`config.mk`:
```
export PLATFORM = ihp-sg13g2
export DESIGN_NAME = hwpq_test_seq_flat
export DESIGN_NICKNAME = d
export VERILOG_FILES = /design/src/rtl/hwpq_test_seq_pkg.sv /design/src/rtl/hwpq_test_seq_if.sv /design/src/rtl/hwpq_test_seq_lfsr_gen.sv /design/src/rtl/hwpq_test_seq.sv /design/src/flat_wrapper.sv
export SDC_FILE = /design/constraint.sdc
export NUM_CORES = 1
export LEC_CHECK = 0
export BUFFER_PORTS_ARGS = -buffer_cell sg13g2_buf_2
export CAP_MARGIN = 10
export CELL_PAD_IN_SITES_DETAIL_PLACEMENT = 1
export CELL_PAD_IN_SITES_GLOBAL_PLACEMENT = 1
export CORE_MARGIN = 22
export CORE_UTILIZATION = 47
export CTS_CLUSTER_SIZE = 5
export DETAILED_ROUTE_END_ITERATION = 10
export GPL_ROUTABILITY_DRIVEN = 0
export PLACE_DENSITY_LB_ADDON = 0.1
export SETUP_SLACK_MARGIN = 0.3
export SYNTH_ARGS = -nofsm -noshare
export SYNTH_HDL_FRONTEND = slang
export SYNTH_SLANG_ARGS = --single-unit
```
`constraint.sdc`:
```
create_clock -name clk -period 5.4 [get_ports clk]
set_clock_uncertainty 0.2 [all_clocks]
set_input_delay 1.08 -clock clk [delete_from_list [all_inputs] [get_ports clk]]
set_output_delay 1.08 -clock clk [all_outputs]
set_load 0.02 [all_outputs]
```
`src/rtl/hwpq_test_seq_pkg.sv`:
```
`default_nettype none
// ============================================================================
// Module  : hwpq_test_pkg
// Brief   : Shared types and the LFSR tap table for the HWPQ test sequencer.
// Revision: 1.0  initial release
// ============================================================================
package hwpq_test_pkg;

   // Run modes as presented on the mode input; RSVD makes start a no-op.
   typedef enum logic [1:0] {
      FILL  = 2'd0,
      EMPTY = 2'd1,
      MIXED = 2'd2,
      RSVD  = 2'd3
   } mode_t;

   typedef enum logic [1:0] {
      ST_IDLE  = 2'd0,
      ST_FILL  = 2'd1,
      ST_EMPTY = 2'd2,
      ST_MIXED = 2'd3
   } state_t;

   // Right-shifting Galois feedback masks giving maximal-length sequences.
   // Widths outside the table return zero and are not supported.
   function automatic logic [31:0] lfsr_taps(input int kw);
      case (kw)
         8:       lfsr_taps = 32'h0000_00B8;
         16:      lfsr_taps = 32'h0000_B400;
         24:      lfsr_taps = 32'h00E1_0000;
         32:      lfsr_taps = 32'h8020_0003;
         default: lfsr_taps = 32'h0000_0000;
      endcase
   endfunction

endpackage
`default_nettype wire

```
`src/rtl/hwpq_test_seq_if.sv`:
```
`default_nettype none
// ============================================================================
// Module  : hwpq_test_seq_if
// Brief   : Strobe/status bundle between the test sequencer and the HWPQ.
// Revision: 1.0  initial release
// ============================================================================
interface hwpq_test_seq_if #(
   parameter int KW = 16
);
   logic          enq;
   logic          deq;
   logic [KW-1:0] kvi;
   logic          busy;
   logic          full;
   logic          empty;
   logic [KW-1:0] kvo;

   modport master (output enq, deq, kvi, input busy, full, empty, kvo);
   modport slave  (input enq, deq, kvi, output busy, full, empty, kvo);
endinterface
`default_nettype wire

```
`src/rtl/hwpq_test_seq_lfsr_gen.sv`:
```
`default_nettype none
// ============================================================================
// Module  : lfsr_gen
// Brief   : Galois LFSR key source; advances by one step when enb is high.
// Revision: 1.0  initial release
// ============================================================================
module lfsr_gen #(
   parameter int          KW   = 16,
   parameter logic [31:0] SEED = 32'h0000_ACE1
) (
   input  logic          clk,
   input  logic          rst,
   input  logic          enb,
   output logic [KW-1:0] q
);
   import hwpq_test_pkg::*;

   localparam logic [31:0]   TAPS_FULL = lfsr_taps(KW);
   localparam logic [KW-1:0] TAPS      = TAPS_FULL[KW-1:0];
   localparam logic [KW-1:0] SEED_KW   = SEED[KW-1:0];

   // Shift right, folding the dropped bit back through the tap mask.
   always_ff @(posedge clk) begin
      if (rst) begin
         q <= SEED_KW;
      end else if (enb) begin
         q <= q[0] ? ((q >> 1) ^ TAPS) : (q >> 1);
      end
   end
endmodule
`default_nettype wire

```
`src/rtl/hwpq_test_seq.sv`:
```
`default_nettype none
// ============================================================================
// Module  : hwpq_test_seq
// Brief   : Test sequencer driving a hardware priority queue with LFSR keys:
//           fill, empty (with order check) and mixed random runs.
// Revision: 1.0  initial release
// ============================================================================
module hwpq_test_seq #(
   parameter int          KW        = 16,
   parameter int          CNTW      = 8,
   parameter logic [31:0] SEED      = 32'h0000_ACE1,
   parameter bit          MIN_FIRST = 1'b1
) (
   input  logic            clk,
   input  logic            rst,
   input  logic            start,
   input  logic [1:0]      mode,
   input  logic [CNTW-1:0] count,
   input  logic            abort,
   input  logic            enq_in,
   input  logic            deq_in,
   input  logic [KW-1:0]   kv_in,
   input  logic            r_enb,
   hwpq_test_seq_if.master pq,
   output logic            active,
   output logic            done,
   output logic [CNTW-1:0] ops_cnt,
   output logic            err,
   output logic [CNTW-1:0] err_cnt
);
   import hwpq_test_pkg::*;

   state_t          state;
   logic [CNTW-1:0] remaining;
   logic            limited;   // count was nonzero at start
   logic            first;     // next EMPTY dequeue only seeds prev
   logic [KW-1:0]   prev;
   logic [KW-1:0]   lfsr_q;
   logic            lfsr_adv;
   logic            slot;
   logic            start_ok;
   logic            run_end;
   logic            op_enq;
   logic            op_deq;
   logic            manual;
   logic            order_bad;

   assign slot      = !pq.busy && r_enb && !abort;
   assign start_ok  = start && (mode_t'(mode) != RSVD);
   assign order_bad = MIN_FIRST ? (pq.kvo < prev) : (pq.kvo > prev);
   assign active    = (state != ST_IDLE);

   assign pq.enq = op_enq;
   assign pq.deq = op_deq;
   assign pq.kvi = manual ? kv_in : lfsr_q;

   lfsr_gen #(.KW(KW), .SEED(SEED)) u_lfsr (
      .clk (clk),
      .rst (rst),
      .enb (lfsr_adv),
      .q   (lfsr_q)
   );

   // Mealy strobe decode: which op (if any) this cycle issues, and run end.
   always_comb begin
      op_enq   = 1'b0;
      op_deq   = 1'b0;
      manual   = 1'b0;
      run_end  = 1'b0;
      lfsr_adv = 1'b0;
      case (state)
         ST_IDLE: begin
            if (!start_ok) begin
               if (enq_in) begin
                  op_enq = 1'b1;
                  manual = 1'b1;
               end else if (deq_in && !pq.empty) begin
                  op_deq = 1'b1;
               end
            end
         end
         ST_FILL: begin
            if (slot) begin
               if (pq.full || (limited && remaining == '0)) begin
                  run_end = 1'b1;
               end else begin
                  op_enq   = 1'b1;
                  lfsr_adv = 1'b1;
               end
            end
         end
         ST_EMPTY: begin
            if (slot) begin
               if (pq.empty || (limited && remaining == '0)) begin
                  run_end = 1'b1;
               end else begin
                  op_deq = 1'b1;
               end
            end
         end
         ST_MIXED: begin
            if (slot) begin
               if (remaining == '0) begin
                  run_end = 1'b1;
               end else begin
                  lfsr_adv = 1'b1;
                  // An empty queue forces an enqueue; a full one forces a dequeue.
                  if ((lfsr_q[0] && !pq.full) || pq.empty) begin
                     op_enq = 1'b1;
                  end else begin
                     op_deq = 1'b1;
                  end
               end
            end
         end
         default: ;
      endcase
      if (rst) begin
         op_enq   = 1'b0;
         op_deq   = 1'b0;
         lfsr_adv = 1'b0;
      end
   end

   // Run FSM with counters, order checker and registered done pulse.
   always_ff @(posedge clk) begin
      if (rst) begin
         state     <= ST_IDLE;
         remaining <= '0;
         limited   <= 1'b0;
         first     <= 1'b0;
         prev      <= '0;
         ops_cnt   <= '0;
         err       <= 1'b0;
         err_cnt   <= '0;
         done      <= 1'b0;
      end else begin
         done <= 1'b0;
         if (state != ST_IDLE && abort) begin
            state <= ST_IDLE;
         end else if (state == ST_IDLE) begin
            if (start_ok) begin
               remaining <= count;
               limited   <= |count;
               first     <= 1'b1;
               ops_cnt   <= '0;
               err       <= 1'b0;
               err_cnt   <= '0;
               case (mode_t'(mode))
                  FILL:    state <= ST_FILL;
                  EMPTY:   state <= ST_EMPTY;
                  default: state <= ST_MIXED;
               endcase
            end
         end else begin
            if (run_end) begin
               state <= ST_IDLE;
               done  <= 1'b1;
            end
            if (op_enq || op_deq) begin
               ops_cnt   <= ops_cnt + 1'b1;
               remaining <= remaining - 1'b1;
            end
            if (op_deq && state == ST_EMPTY) begin
               prev  <= pq.kvo;
               first <= 1'b0;
               if (!first && order_bad) begin
                  err <= 1'b1;
                  if (err_cnt != '1) begin
                     err_cnt <= err_cnt + 1'b1;
                  end
               end
            end
         end
      end
   end
endmodule
`default_nettype wire

```
`src/flat_wrapper.sv`:
```
// flat-port wrapper written by rule: the top's interface ports become plain ports
module hwpq_test_seq_flat import hwpq_test_pkg::*;
#(
   parameter int          KW        = 16,
   parameter int          CNTW      = 8,
   parameter logic [31:0] SEED      = 32'h0000_ACE1,
   parameter bit          MIN_FIRST = 1'b1
)
  (clk, rst, start, mode, count, abort, enq_in, deq_in, kv_in, r_enb, active, done, ops_cnt, err, err_cnt, pq_enq, pq_deq, pq_kvi, pq_busy, pq_full, pq_empty, pq_kvo);
  hwpq_test_seq_if #(.KW(KW)) pq_i ();
  input  logic clk;
  input  logic rst;
  input  logic start;
  input  logic [1:0] mode;
  input  logic [CNTW-1:0] count;
  input  logic abort;
  input  logic enq_in;
  input  logic deq_in;
  input  logic [KW-1:0] kv_in;
  input  logic r_enb;
  output logic active;
  output logic done;
  output logic [CNTW-1:0] ops_cnt;
  output logic err;
  output logic [CNTW-1:0] err_cnt;
  output wire logic [$bits(pq_i.enq)-1:0] pq_enq;
  output wire logic [$bits(pq_i.deq)-1:0] pq_deq;
  output wire logic [$bits(pq_i.kvi)-1:0] pq_kvi;
  input wire logic [$bits(pq_i.busy)-1:0] pq_busy;
  input wire logic [$bits(pq_i.full)-1:0] pq_full;
  input wire logic [$bits(pq_i.empty)-1:0] pq_empty;
  input wire logic [$bits(pq_i.kvo)-1:0] pq_kvo;
  assign pq_enq = pq_i.enq;
  assign pq_deq = pq_i.deq;
  assign pq_kvi = pq_i.kvi;
  assign pq_i.busy = pq_busy;
  assign pq_i.full = pq_full;
  assign pq_i.empty = pq_empty;
  assign pq_i.kvo = pq_kvo;
  hwpq_test_seq #(.KW(KW), .CNTW(CNTW), .SEED(SEED), .MIN_FIRST(MIN_FIRST)) u_core (.clk(clk), .rst(rst), .start(start), .mode(mode), .count(count), .abort(abort), .enq_in(enq_in), .deq_in(deq_in), .kv_in(kv_in), .r_enb(r_enb), .pq(pq_i), .active(active), .done(done), .ops_cnt(ops_cnt), .err(err), .err_cnt(err_cnt));
endmodule
```
==> results of run 1 <==
[layout make-up]
class	count	area, µm²
multi-input cells	347	3450
fillers	1068	6290
repair buffers	116	1000
flip-flops and latches	62	3040
clock inverters	2	10.9
inverters	18	109
tie cells	62	450
clock buffers	17	392
[state kept, by name (all words and copies together), names as in the netlist]
register          count
u_core.done           1
u_core.err_cnt        8
u_core.state          2
u_core.ops_cnt        8
u_core.err            1
u_core.first          1
u_core.u_lfsr.q      16
u_core.remaining      8
u_core.limited        1
u_core.prev          16
[path summary, 6_finish.rpt]
check,cells after the start,endpoint,startpoint,slack (ns)
max,7,pq_kvi[0],mode[1],2.07
min,2,u_core.err_cnt[4]$_SDFFE_PP0P_,u_core.err_cnt[4]$_SDFFE_PP0P_,0.11
max reg2reg,9,u_core.err_cnt[3]$_SDFFE_PP0P_,u_core.remaining[0]$_SDFFE_PP0P_,3.28
min reg2reg,2,u_core.err_cnt[4]$_SDFFE_PP0P_,u_core.err_cnt[4]$_SDFFE_PP0P_,0.11
[cell families after synthesis]
family          share of synthesized area (%)
simple gates                             26.7
compound gates                           15.1
flops                                    43.2
buf+inv                                  7.59
mux                                      5.93
xor+xnor                                 1.44
other cells                             0.103
[metrics by stage]
| step | setup WS [ns] | hold WS (ns) | util [%] |
|---|---|---|---|
| 3_5_place_dp | 2.05 | 0.0973 | 54.6 |
| 5_1_grt | 1.95 | 0.129 | 57.3 |
| 2_1_floorplan | 2.28 | 0.0724 | - |
| 6_report | 2.07 | 0.105 | 57.3 |
| 4_1_cts | 2.05 | 0.106 | 57.3 |
| 3_3_place_gp | 2.09 | 0.0818 | 54.6 |
[worst max-delay path, stage by stage]
cell and delay (ns):
buf_2 0.07, nand2_1 0.10, a21oi_2 0.15, nand2_1 0.15
buf_1 0.21, mux2_1 0.18, buf_2 0.10
[metal layers]
| layer | wire length [µm] | GRT usage (%) | up-vias | share of wire, % |
|---|---|---|---|---|
| Metal5 | 24 | 0 | - | 0.16 |
| Metal4 | 166 | 0 | 3 | 1.1 |
| Metal3 | 5980 | 11.0 | 30 | 40 |
| Metal2 | 8770 | 20.0 | 1514 | 59 |
| Metal1 | - | - | 1885 | - |
[layout by cell type (no fill, tap or decap), drive strengths merged, types with 4 or more instances in the layout]
cell type / n
nor3: 16
and2: 19
a21oi: 42
buf: 133
nor2b: 26
xnor2: 4
a21o: 7
nor4: 6
nand4: 4
a22oi: 6
and3: 6
nand2b: 19
tiehi: 62
inv: 20
dfrbpq: 62
nand3: 15
nor2: 34
a221oi: 5
o21ai: 48
nand2: 54
mux2: 23
[report_power, final]
group	switching, mW	internal, mW
Clock	0.133	0.224
Sequential	0.00629	0.626
Combinational	0.0676	0.0469
Total	0.207	0.897
==> results_dict.tcl, run 1 <==
set metrics [dict create \
    core_um2 14700 \
    die_w_um 166 \
    setup_viol 0 \
    instances_no_fill 624 \
    die_h_um 166 \
    track_usage_pct 7.48 \
    synthCells 458 \
    grt_setup_unrepaired "false" \
    slew-limit-headroom_pct 86.7 \
    first_global_vias 3701 \
    ant_nets 0 \
    synth_commonest_cells "62 x dfrbpq_1, 54 x nand2_1, 48 x o21ai_1" \
    synthDistinctLibCells 38 \
    yosys_warnings 1 \
    start_util_pct 47.7 \
    worstPathArrival_ns 2.05 \
    cts_setup_buffers 0 \
    violations "fanout limit" \
    power.total_mw 1.10 \
    cp_max_fo 8 \
    fin_setup_tns_ns 0 \
    status "finished, violations left" \
    drcViolationCount 0 \
    maxCapViolations 0 \
    synthTopCellsByArea "dfrbpq_1 43%, o21ai_1 6.2%, mux2_1 5.9%, nand2_1 5.6%, a21oi_1 5.0%" \
    syn2layout_area_growth_pct 20.2 \
    pin_count 89 \
    drt-total-wl_um 14900 \
    clk_pin_slew_ns 0.03 \
    yosys.area.top_type "dfrbpq_1" \
    synth_top_area_share_pct 43.2 \
    numCtsBuffers 17 \
    crit_type "in -> out" \
    diodes 0 \
    worstSetupStartpointType "primary input" \
    worst_pin_slew_ns 0.333 \
    clock_tree.root_cell "buf_4" \
    stdcell_area_um2 8460 \
    h-tree-depth 4 \
    drive_above_1_share_pct 19.4 \
    period_share_pct 61.6 \
    clkSinkCount 62 \
    fp-row-count 32 \
    crit_required_ns 4.12 \
    clk-insertion-delay-late_ns 0.33 \
    dieArea_um2 27700 \
    p_leak_nw 366 \
    drt_iter0_drc 130 \
    postCtsHoldBufs 0 \
    yosysMostFrequentCell "dfrbpq_1" \
    seq_area_frac_synth_pct 43.2 \
    slew_violations 0 \
    max_freq_ghz 0.301 \
    synth_ff_type "dfrbpq_1" \
    dp_hpwl_um 12100 \
    synth_area_um2 7030 \
    ir_drop_uv 1320 \
    via_count 3432 \
    synth_area_per_cell_um2 15.4 \
    vias_per_cell 5.50 \
    cts_tree "built" \
    cts.repair.resized 0 \
    firstDrtPassIters 4 \
    dp_cells 605 \
    hold_class "reg -> reg" \
    overflow 0 \
    grt_max_degree 17 \
    placed_area_um2 8050 \
    io_buffers 88 \
    drv_fanout 1 \
    p_per_area_nw_per_um2 131 \
    clockBufferDepth 2 \
    finalHoldViolations 0 \
    grt_pass1_wl_um 23800 \
    post_drt_wl_per_cell_um 23.9 \
    nNetsFinal 676 \
    antenna_found_initial 0 \
    taps 0 \
    synth_seq_cells 62 \
    fin_crit_ns 3.33 \
    end_kind "output pin" \
]
No activity file was read; power rests on OpenSTA's default activity.
==> inputs of run 2 (changes only) <==
CORE_UTILIZATION = 39   (was 47)
clock period = 3 ns   (was 5.4 ns; I/O delays follow)
==> run 2 against run 1 <==
Net effect: largest cell class unchanged; utilization decreased by 9.6 points; final area about the same; via count decreased by 1.8%; die area increased by 15%; critical path depth unchanged; clock power increased by 80%; the run still ends with fanout limit unresolved; routed wire length increased by 1.6%; worst setup slack got worse by 1.5 ns; sequential power increased by 80%; register-to-register slack got worse by 2.4 ns; sequential cell count unchanged; global-route usage decreased by 0.93 points.
==> results_dict.tcl, run 2 (synthesis gave the netlist of run 1 again) <==
set metrics [dict create \
    worstPathArrival_ns 1.68 \
    worst_pin_slew_ns 0.355 \
    max_stage_delay_ns 0.21 \
    fin_crit_ns 2.48 \
    syn2layout_area_growth_pct 20.2 \
    finalHoldViolations 0 \
    maxCapViolations 0 \
    dp_hpwl_um 12300 \
    p_leak_nw 561 \
    firstDrtPassIters 4 \
    core_um2 17700 \
    h-tree-depth 4 \
    via_count 3370 \
    pin_count 89 \
    drive_above_1_share_pct 19.6 \
    status "finished, violations left" \
    slew_violations 0 \
    cp_max_fo 8 \
    multi_input_comb_area_um2 3460 \
    violations "fanout limit" \
    nNetsFinal 675 \
    drt_iter0_drc 102 \
    clkSinkCount 62 \
    dp_cells 604 \
    numCtsBuffers 17 \
    post-route-util_pct 47.7 \
    drt-total-wl_um 15200 \
    die_w_um 178 \
    clock_tree.root_cell "buf_4" \
    end_kind "output pin" \
    postCtsHoldBufs 0 \
    grt_pass1_wl_um 23600 \
    clk-insertion-delay-late_ns 0.33 \
    p_per_area_nw_per_um2 236 \
    hold_ws_ns 0.0962 \
    diodes 0 \
    fillCellCount 1283 \
    ir_drop_uv 2600 \
    cts_tree "built" \
    grt_setup_unrepaired "false" \
    taps 0 \
    final_cell_mix "88 x buf_2, 62 x dfrbpq_1, 62 x tiehi, 53 x nand2_1, 48 x o21ai_1" \
    power_frac_comb_pct 10.4 \
    start_util_pct 39.7 \
    p_seq_share_pct 57.2 \
    hold_class "reg -> reg" \
    crit_type "reg -> out" \
    drcViolationCount 0 \
    largestRegisters "u_core.prev x16, u_core.u_lfsr.q x16" \
    crit_required_ns 2.20 \
    vias_per_cell 5.41 \
    clk_pin_slew_ns 0.03 \
    p_clk_share_pct 32.4 \
    die_h_um 178 \
    power.total_mw 1.99 \
    ant_nets 0 \
    seq_area_um2 3040 \
    io_buffers 88 \
    cp_slowest_cell "dfrbpq_1" \
    fp-row-count 35 \
    instances_no_fill 623 \
    post_drt_wl_per_cell_um 24.4 \
    layout_commonest_cell "buf_2" \
    max_freq_ghz 0.404 \
    overflow 0 \
    clockBufferDepth 2 \
    netSwitchingFraction_pct 18.8 \
    worstSetupStartpointType "flip-flop" \
    intPower_mw 1.61 \
    dieArea_um2 31800 \
    track_usage_pct 6.55 \
    drv_fanout 1 \
    path_cells "nor2_2, inv_4, a21oi_2, nand2_2, buf_1, mux2_1, buf_2" \
    p_sw_uw 375 \
    first_global_vias 3715 \
    fin_setup_tns_ns 0 \
    antenna_found_initial 0 \
    grt_max_degree 17 \
    slew-limit-headroom_pct 85.8 \
    setup_viol 0 \
    period_share_pct 82.5 \
]
## run 2: layout make-up
cell class | instances | area share, %
clock buffer | 17 | 4.64
clock inverter | 2 | 0.129
inverter | 18 | 1.29
multi-input combinational | 347 | 40.9
sequential | 62 | 35.9
tie | 62 | 5.32
timing repair buffer | 115 | 11.8
## run 2: path summary, 6_finish.rpt
path | start | endpoint | slack, ns | cells after the start
setup / recovery | u_core.state[0]$_SDFFE_PP0P_ | pq_kvi[4] | 0.52 | 7
hold / removal | u_core.err_cnt[4]$_SDFFE_PP0P_ | u_core.err_cnt[4]$_SDFFE_PP0P_ | 0.1 | 2
setup reg to reg | u_core.state[1]$_SDFFE_PP0P_ | u_core.err_cnt[3]$_SDFFE_PP0P_ | 0.92 | 10
hold reg to reg | u_core.err_cnt[4]$_SDFFE_PP0P_ | u_core.err_cnt[4]$_SDFFE_PP0P_ | 0.1 | 2
## run 2: what timing repair did
action                                  4_1_cts  5_1_grt
endpoints found under the setup margin        0        8
hold endpoints to repair                      0        0
setup buffers                                 0        0
gates resized for setup                       0        1
## run 2: worst max-delay path, delay by kind of cell, from the launching register on
family / cells / cell delay [ns]
AOI/OAI and AO/OA: 1 / 0.15
buffers and inverters: 3 / 0.42
DFF: 1 / 0.21
muxes: 1 / 0.19
and+or+nand+nor: 2 / 0.38
## run 2: power groups by stage
stage          combinational, mW  sequential (mW)  clock, mW
6_report                   0.207             1.14      0.644
5_1_grt                    0.232             1.14      0.698
4_1_cts                    0.209             1.14      0.663
3_5_place_dp               0.208             1.15          0
3_3_place_gp               0.204             1.15          0
2_1_floorplan              0.151             1.15          0
## run 2: layer usage
layer | part of all wire (%) | vias up | GRT usage [%] | wire length (µm)
Metal2 | 57 | 1481 | 16.7 | 8640
Metal5 | 0 | - | 0 | 0
Metal3 | 43 | 10 | 10.3 | 6500
Metal1 | - | 1879 | - | -
Metal4 | 0.24 | 0 | 0 | 37
## run 2: per-stage QoR
step	cell area [µm²]	worst slack, ns
floorplan	7480	0.844
global placement	8050	0.523
detailed placement	8050	0.467
CTS	8450	0.408
global route	8450	0.341
finish	8450	0.525
==> inputs of run 3 (changes only) <==
ABC_AREA = 1   (was not set)
CORE_UTILIZATION = 42   (was 39)
clock period = 2.42 ns   (was 3 ns; I/O delays follow)
==> run 3 against run 2 <==
Net effect: the run ends with fanout limit, setup timing unresolved; register-to-register slack got worse by 0.93 ns; clock-buffer cell count unchanged; via count increased by 22%; final cell count increased by 23%; global-route usage increased by 1.4 points; sequential cell count unchanged; critical endpoint is now u_core.remaining[7]$_SDFFE_PP0P_; largest cell class unchanged; highest routed layer unchanged.
==> results_dict.tcl, run 3 <==
set metrics [dict create \
    yosysMostFrequentCell "inv_1" \
    drt-total-wl_um 17600 \
    fin_crit_ns 2.43 \
    stdcell_area_um2 9530 \
    p_sw_uw 727 \
    synth_seq_cells 62 \
    yosys.area.top_type "dfrbpq_1" \
    drt_iter0_drc 222 \
    synth.area.mux_share_pct 0 \
    holdPathStages 2 \
    worstPathArrival_ns 2.44 \
    worstSetupStartpointType "flip-flop" \
    drive_above_1_share_pct 28.0 \
    grt_setup_unrepaired "true" \
    antenna_found_initial 0 \
    period_share_pct 100 \
    synth_commonest_cells "80 x inv_1, 69 x nand2_1, 62 x dfrbpq_1, 62 x nor2_1, 49 x a21oi_1" \
    fp-row-count 33 \
    hold_class "reg -> reg" \
    taps 0 \
    synthCells 515 \
    hold_ws_ns 0.0888 \
    power_frac_comb_pct 23.9 \
    maxCapViolations 0 \
    firstDrtPassIters 4 \
    synth_ff_type "dfrbpq_1" \
    status "finished, violations left" \
    placed_area_um2 8150 \
    syn2layout_area_growth_pct 39.2 \
    clk_pin_slew_ns 0.03 \
    drv_fanout 1 \
    cp_common_cell "buf_1" \
    core_um2 15900 \
    via_count 4095 \
    io_buffers 88 \
    diodes 0 \
    p_clk_share_pct 26.5 \
    grt_max_degree 17 \
    dp_hpwl_um 12400 \
    slew_violations 0 \
    die_w_um 172 \
    grt_pass1_wl_um 26500 \
    fin_ws_ns -0.00791 \
    vias_per_cell 5.35 \
    setup_viol 1 \
    synth_top_area_share_pct 44.4 \
    cp_slowest_cell "dfrbpq_2" \
    overflow 0 \
    dieArea_um2 29500 \
    largestRegisters "u_core.prev x16, u_core.u_lfsr.q x16" \
    worst_pin_slew_ns 0.327 \
    clock_tree.root_cell "buf_4" \
    synth_area_per_cell_um2 13.3 \
    final_cell_mix "102 x buf_2, 78 x inv_1, 68 x buf_1, 62 x nand2_1, 62 x tiehi" \
    clockBufferDepth 2 \
    synthXorXnorAreaFrac_pct 1.06 \
    slew-limit-headroom_pct 87.0 \
    intPower_mw 2.30 \
    yosys_warnings 1 \
    fillCellCount 1167 \
    drcViolationCount 0 \
    numCtsBuffers 17 \
    crit_type "reg -> reg" \
    violations "fanout limit, setup timing" \
    pin_count 89 \
    first_global_vias 4115 \
    end_kind "flip-flop" \
    cp_max_fo 2 \
    max_stage_delay_ns 0.19 \
    die_h_um 172 \
    p_per_area_nw_per_um2 317 \
    h-tree-depth 4 \
    synth-simple-area-share_pct 31.9 \
    p_leak_nw 365 \
    start_util_pct 43.1 \
    synthDistinctLibCells 31 \
    ir_drop_uv 4240 \
    layout_commonest_cell "buf_2" \
    p_seq_share_pct 49.7 \
    netSwitchingFraction_pct 24.0 \
    reg2reg_depth 28 \
    synthTopCellsByArea "dfrbpq_1 44%, nand2_1 7.3%, nor2_1 6.6%, a21oi_1 6.5%, inv_1 6.4%" \
    ant_nets 0 \
    cts_tree "built" \
    track_usage_pct 7.99 \
    nNetsFinal 817 \
    finalHoldViolations 0 \
    synth_comb_area_leader "simple AND/OR/NAND/NOR gates" \
    max_freq_ghz 0.412 \
    post_drt_wl_per_cell_um 23.0 \
    seq_area_frac_synth_pct 44.4 \
    synth_compound_area_share_pct 13.1 \
    clkSinkCount 62 \
    crit_required_ns 2.43 \
    synth_area_um2 6840 \
    clk-insertion-delay-late_ns 0.33 \
]
-- run 3: path summary, 6_finish.rpt --
| path | from | end | slack [ns] |
|---|---|---|---|
| worst max-delay path | u_core.remaining[0]$_SDFFE_PP0P_ | u_core.remaining[7]$_SDFFE_PP0P_ | -0.008 |
| worst min-delay path | u_core.u_lfsr.q[3]$_SDFFE_PP0P_ | u_core.u_lfsr.q[2]$_SDFFE_PP0P_ | 0.09 |
| worst max register to register | u_core.remaining[0]$_SDFFE_PP0P_ | u_core.remaining[7]$_SDFFE_PP0P_ | -0.008 |
| worst min register to register | u_core.u_lfsr.q[3]$_SDFFE_PP0P_ | u_core.u_lfsr.q[2]$_SDFFE_PP0P_ | 0.09 |
-- run 3: cell families (layout without fill, tap and decap cells) --
group,after synthesis,in the layout
xor+xnor,5,5
simple gates,250,250
flops,62,62
other cells,1,62
compound gates,96,96
buf+inv,101,290
-- run 3: final cells by class --
cell class | count | area [µm²] | area share (%)
multi-input cells | 351 | 3260 | 34.3
flip-flops and latches | 62 | 3050 | 32.0
repair buffers | 190 | 1910 | 20.0
inverters | 81 | 454 | 4.76
tie cells | 62 | 450 | 4.72
clock buffers | 17 | 392 | 4.11
clock inverters | 2 | 10.9 | 0.114
-- run 3: power groups by stage --
stage               Combinational (mW)  Clock (mW)  Sequential, mW
floorplan                        0.347           0            1.52
global placement                 0.512           0            1.51
detailed placement               0.534           0            1.51
CTS                              0.614       0.824            1.50
global route                     0.791       0.864            1.51
finish                           0.722       0.801            1.50
-- run 3: critical path, delay by kind of cell (launching register included) --
family / cells / cell delay (ns)
AND/OR/NAND/NOR: 9 / 0.64
buffers and inverters: 18 / 1.23
flip-flops: 1 / 0.19
AO/OA/AOI/OAI: 1 / 0.05
-- run 3: timing repair --
| action | CTS | global route |
|---|---|---|
| hold buffers | 0 | 0 |
| gates cloned | 0 | 0 |
| gates resized for setup | 23 | 75 |
| setup endpoints to repair | 43 | 61 |
| pin swaps | 11 | 18 |
| setup buffers | 42 | 25 |
-- run 3: stage by stage --
step	total power, mW	utilization, %	setup TNS, ns	worst slack [ns]	std cells
3_5_place_dp	2.05	51.4	0	0.219	679
4_1_cts	2.94	56.4	0	0.124	740
2_1_floorplan	1.87	-	0	0.533	576
5_1_grt	3.16	60.0	-0.961	-0.176	765
6_report	3.02	60.0	-0.00791	-0.00791	765
3_3_place_gp	2.02	51.4	0	0.274	679
-- run 3: per-layer routing --
metal / GRT usage (%) / vias to the layer above / wire (µm)
Metal3: 11.2 / 121 / 6830
Metal1: - / 2134 / -
Metal4: 0.158 / 0 / 822
Metal2: 22.0 / 1840 / 9960
Metal5: 0 / - / 0
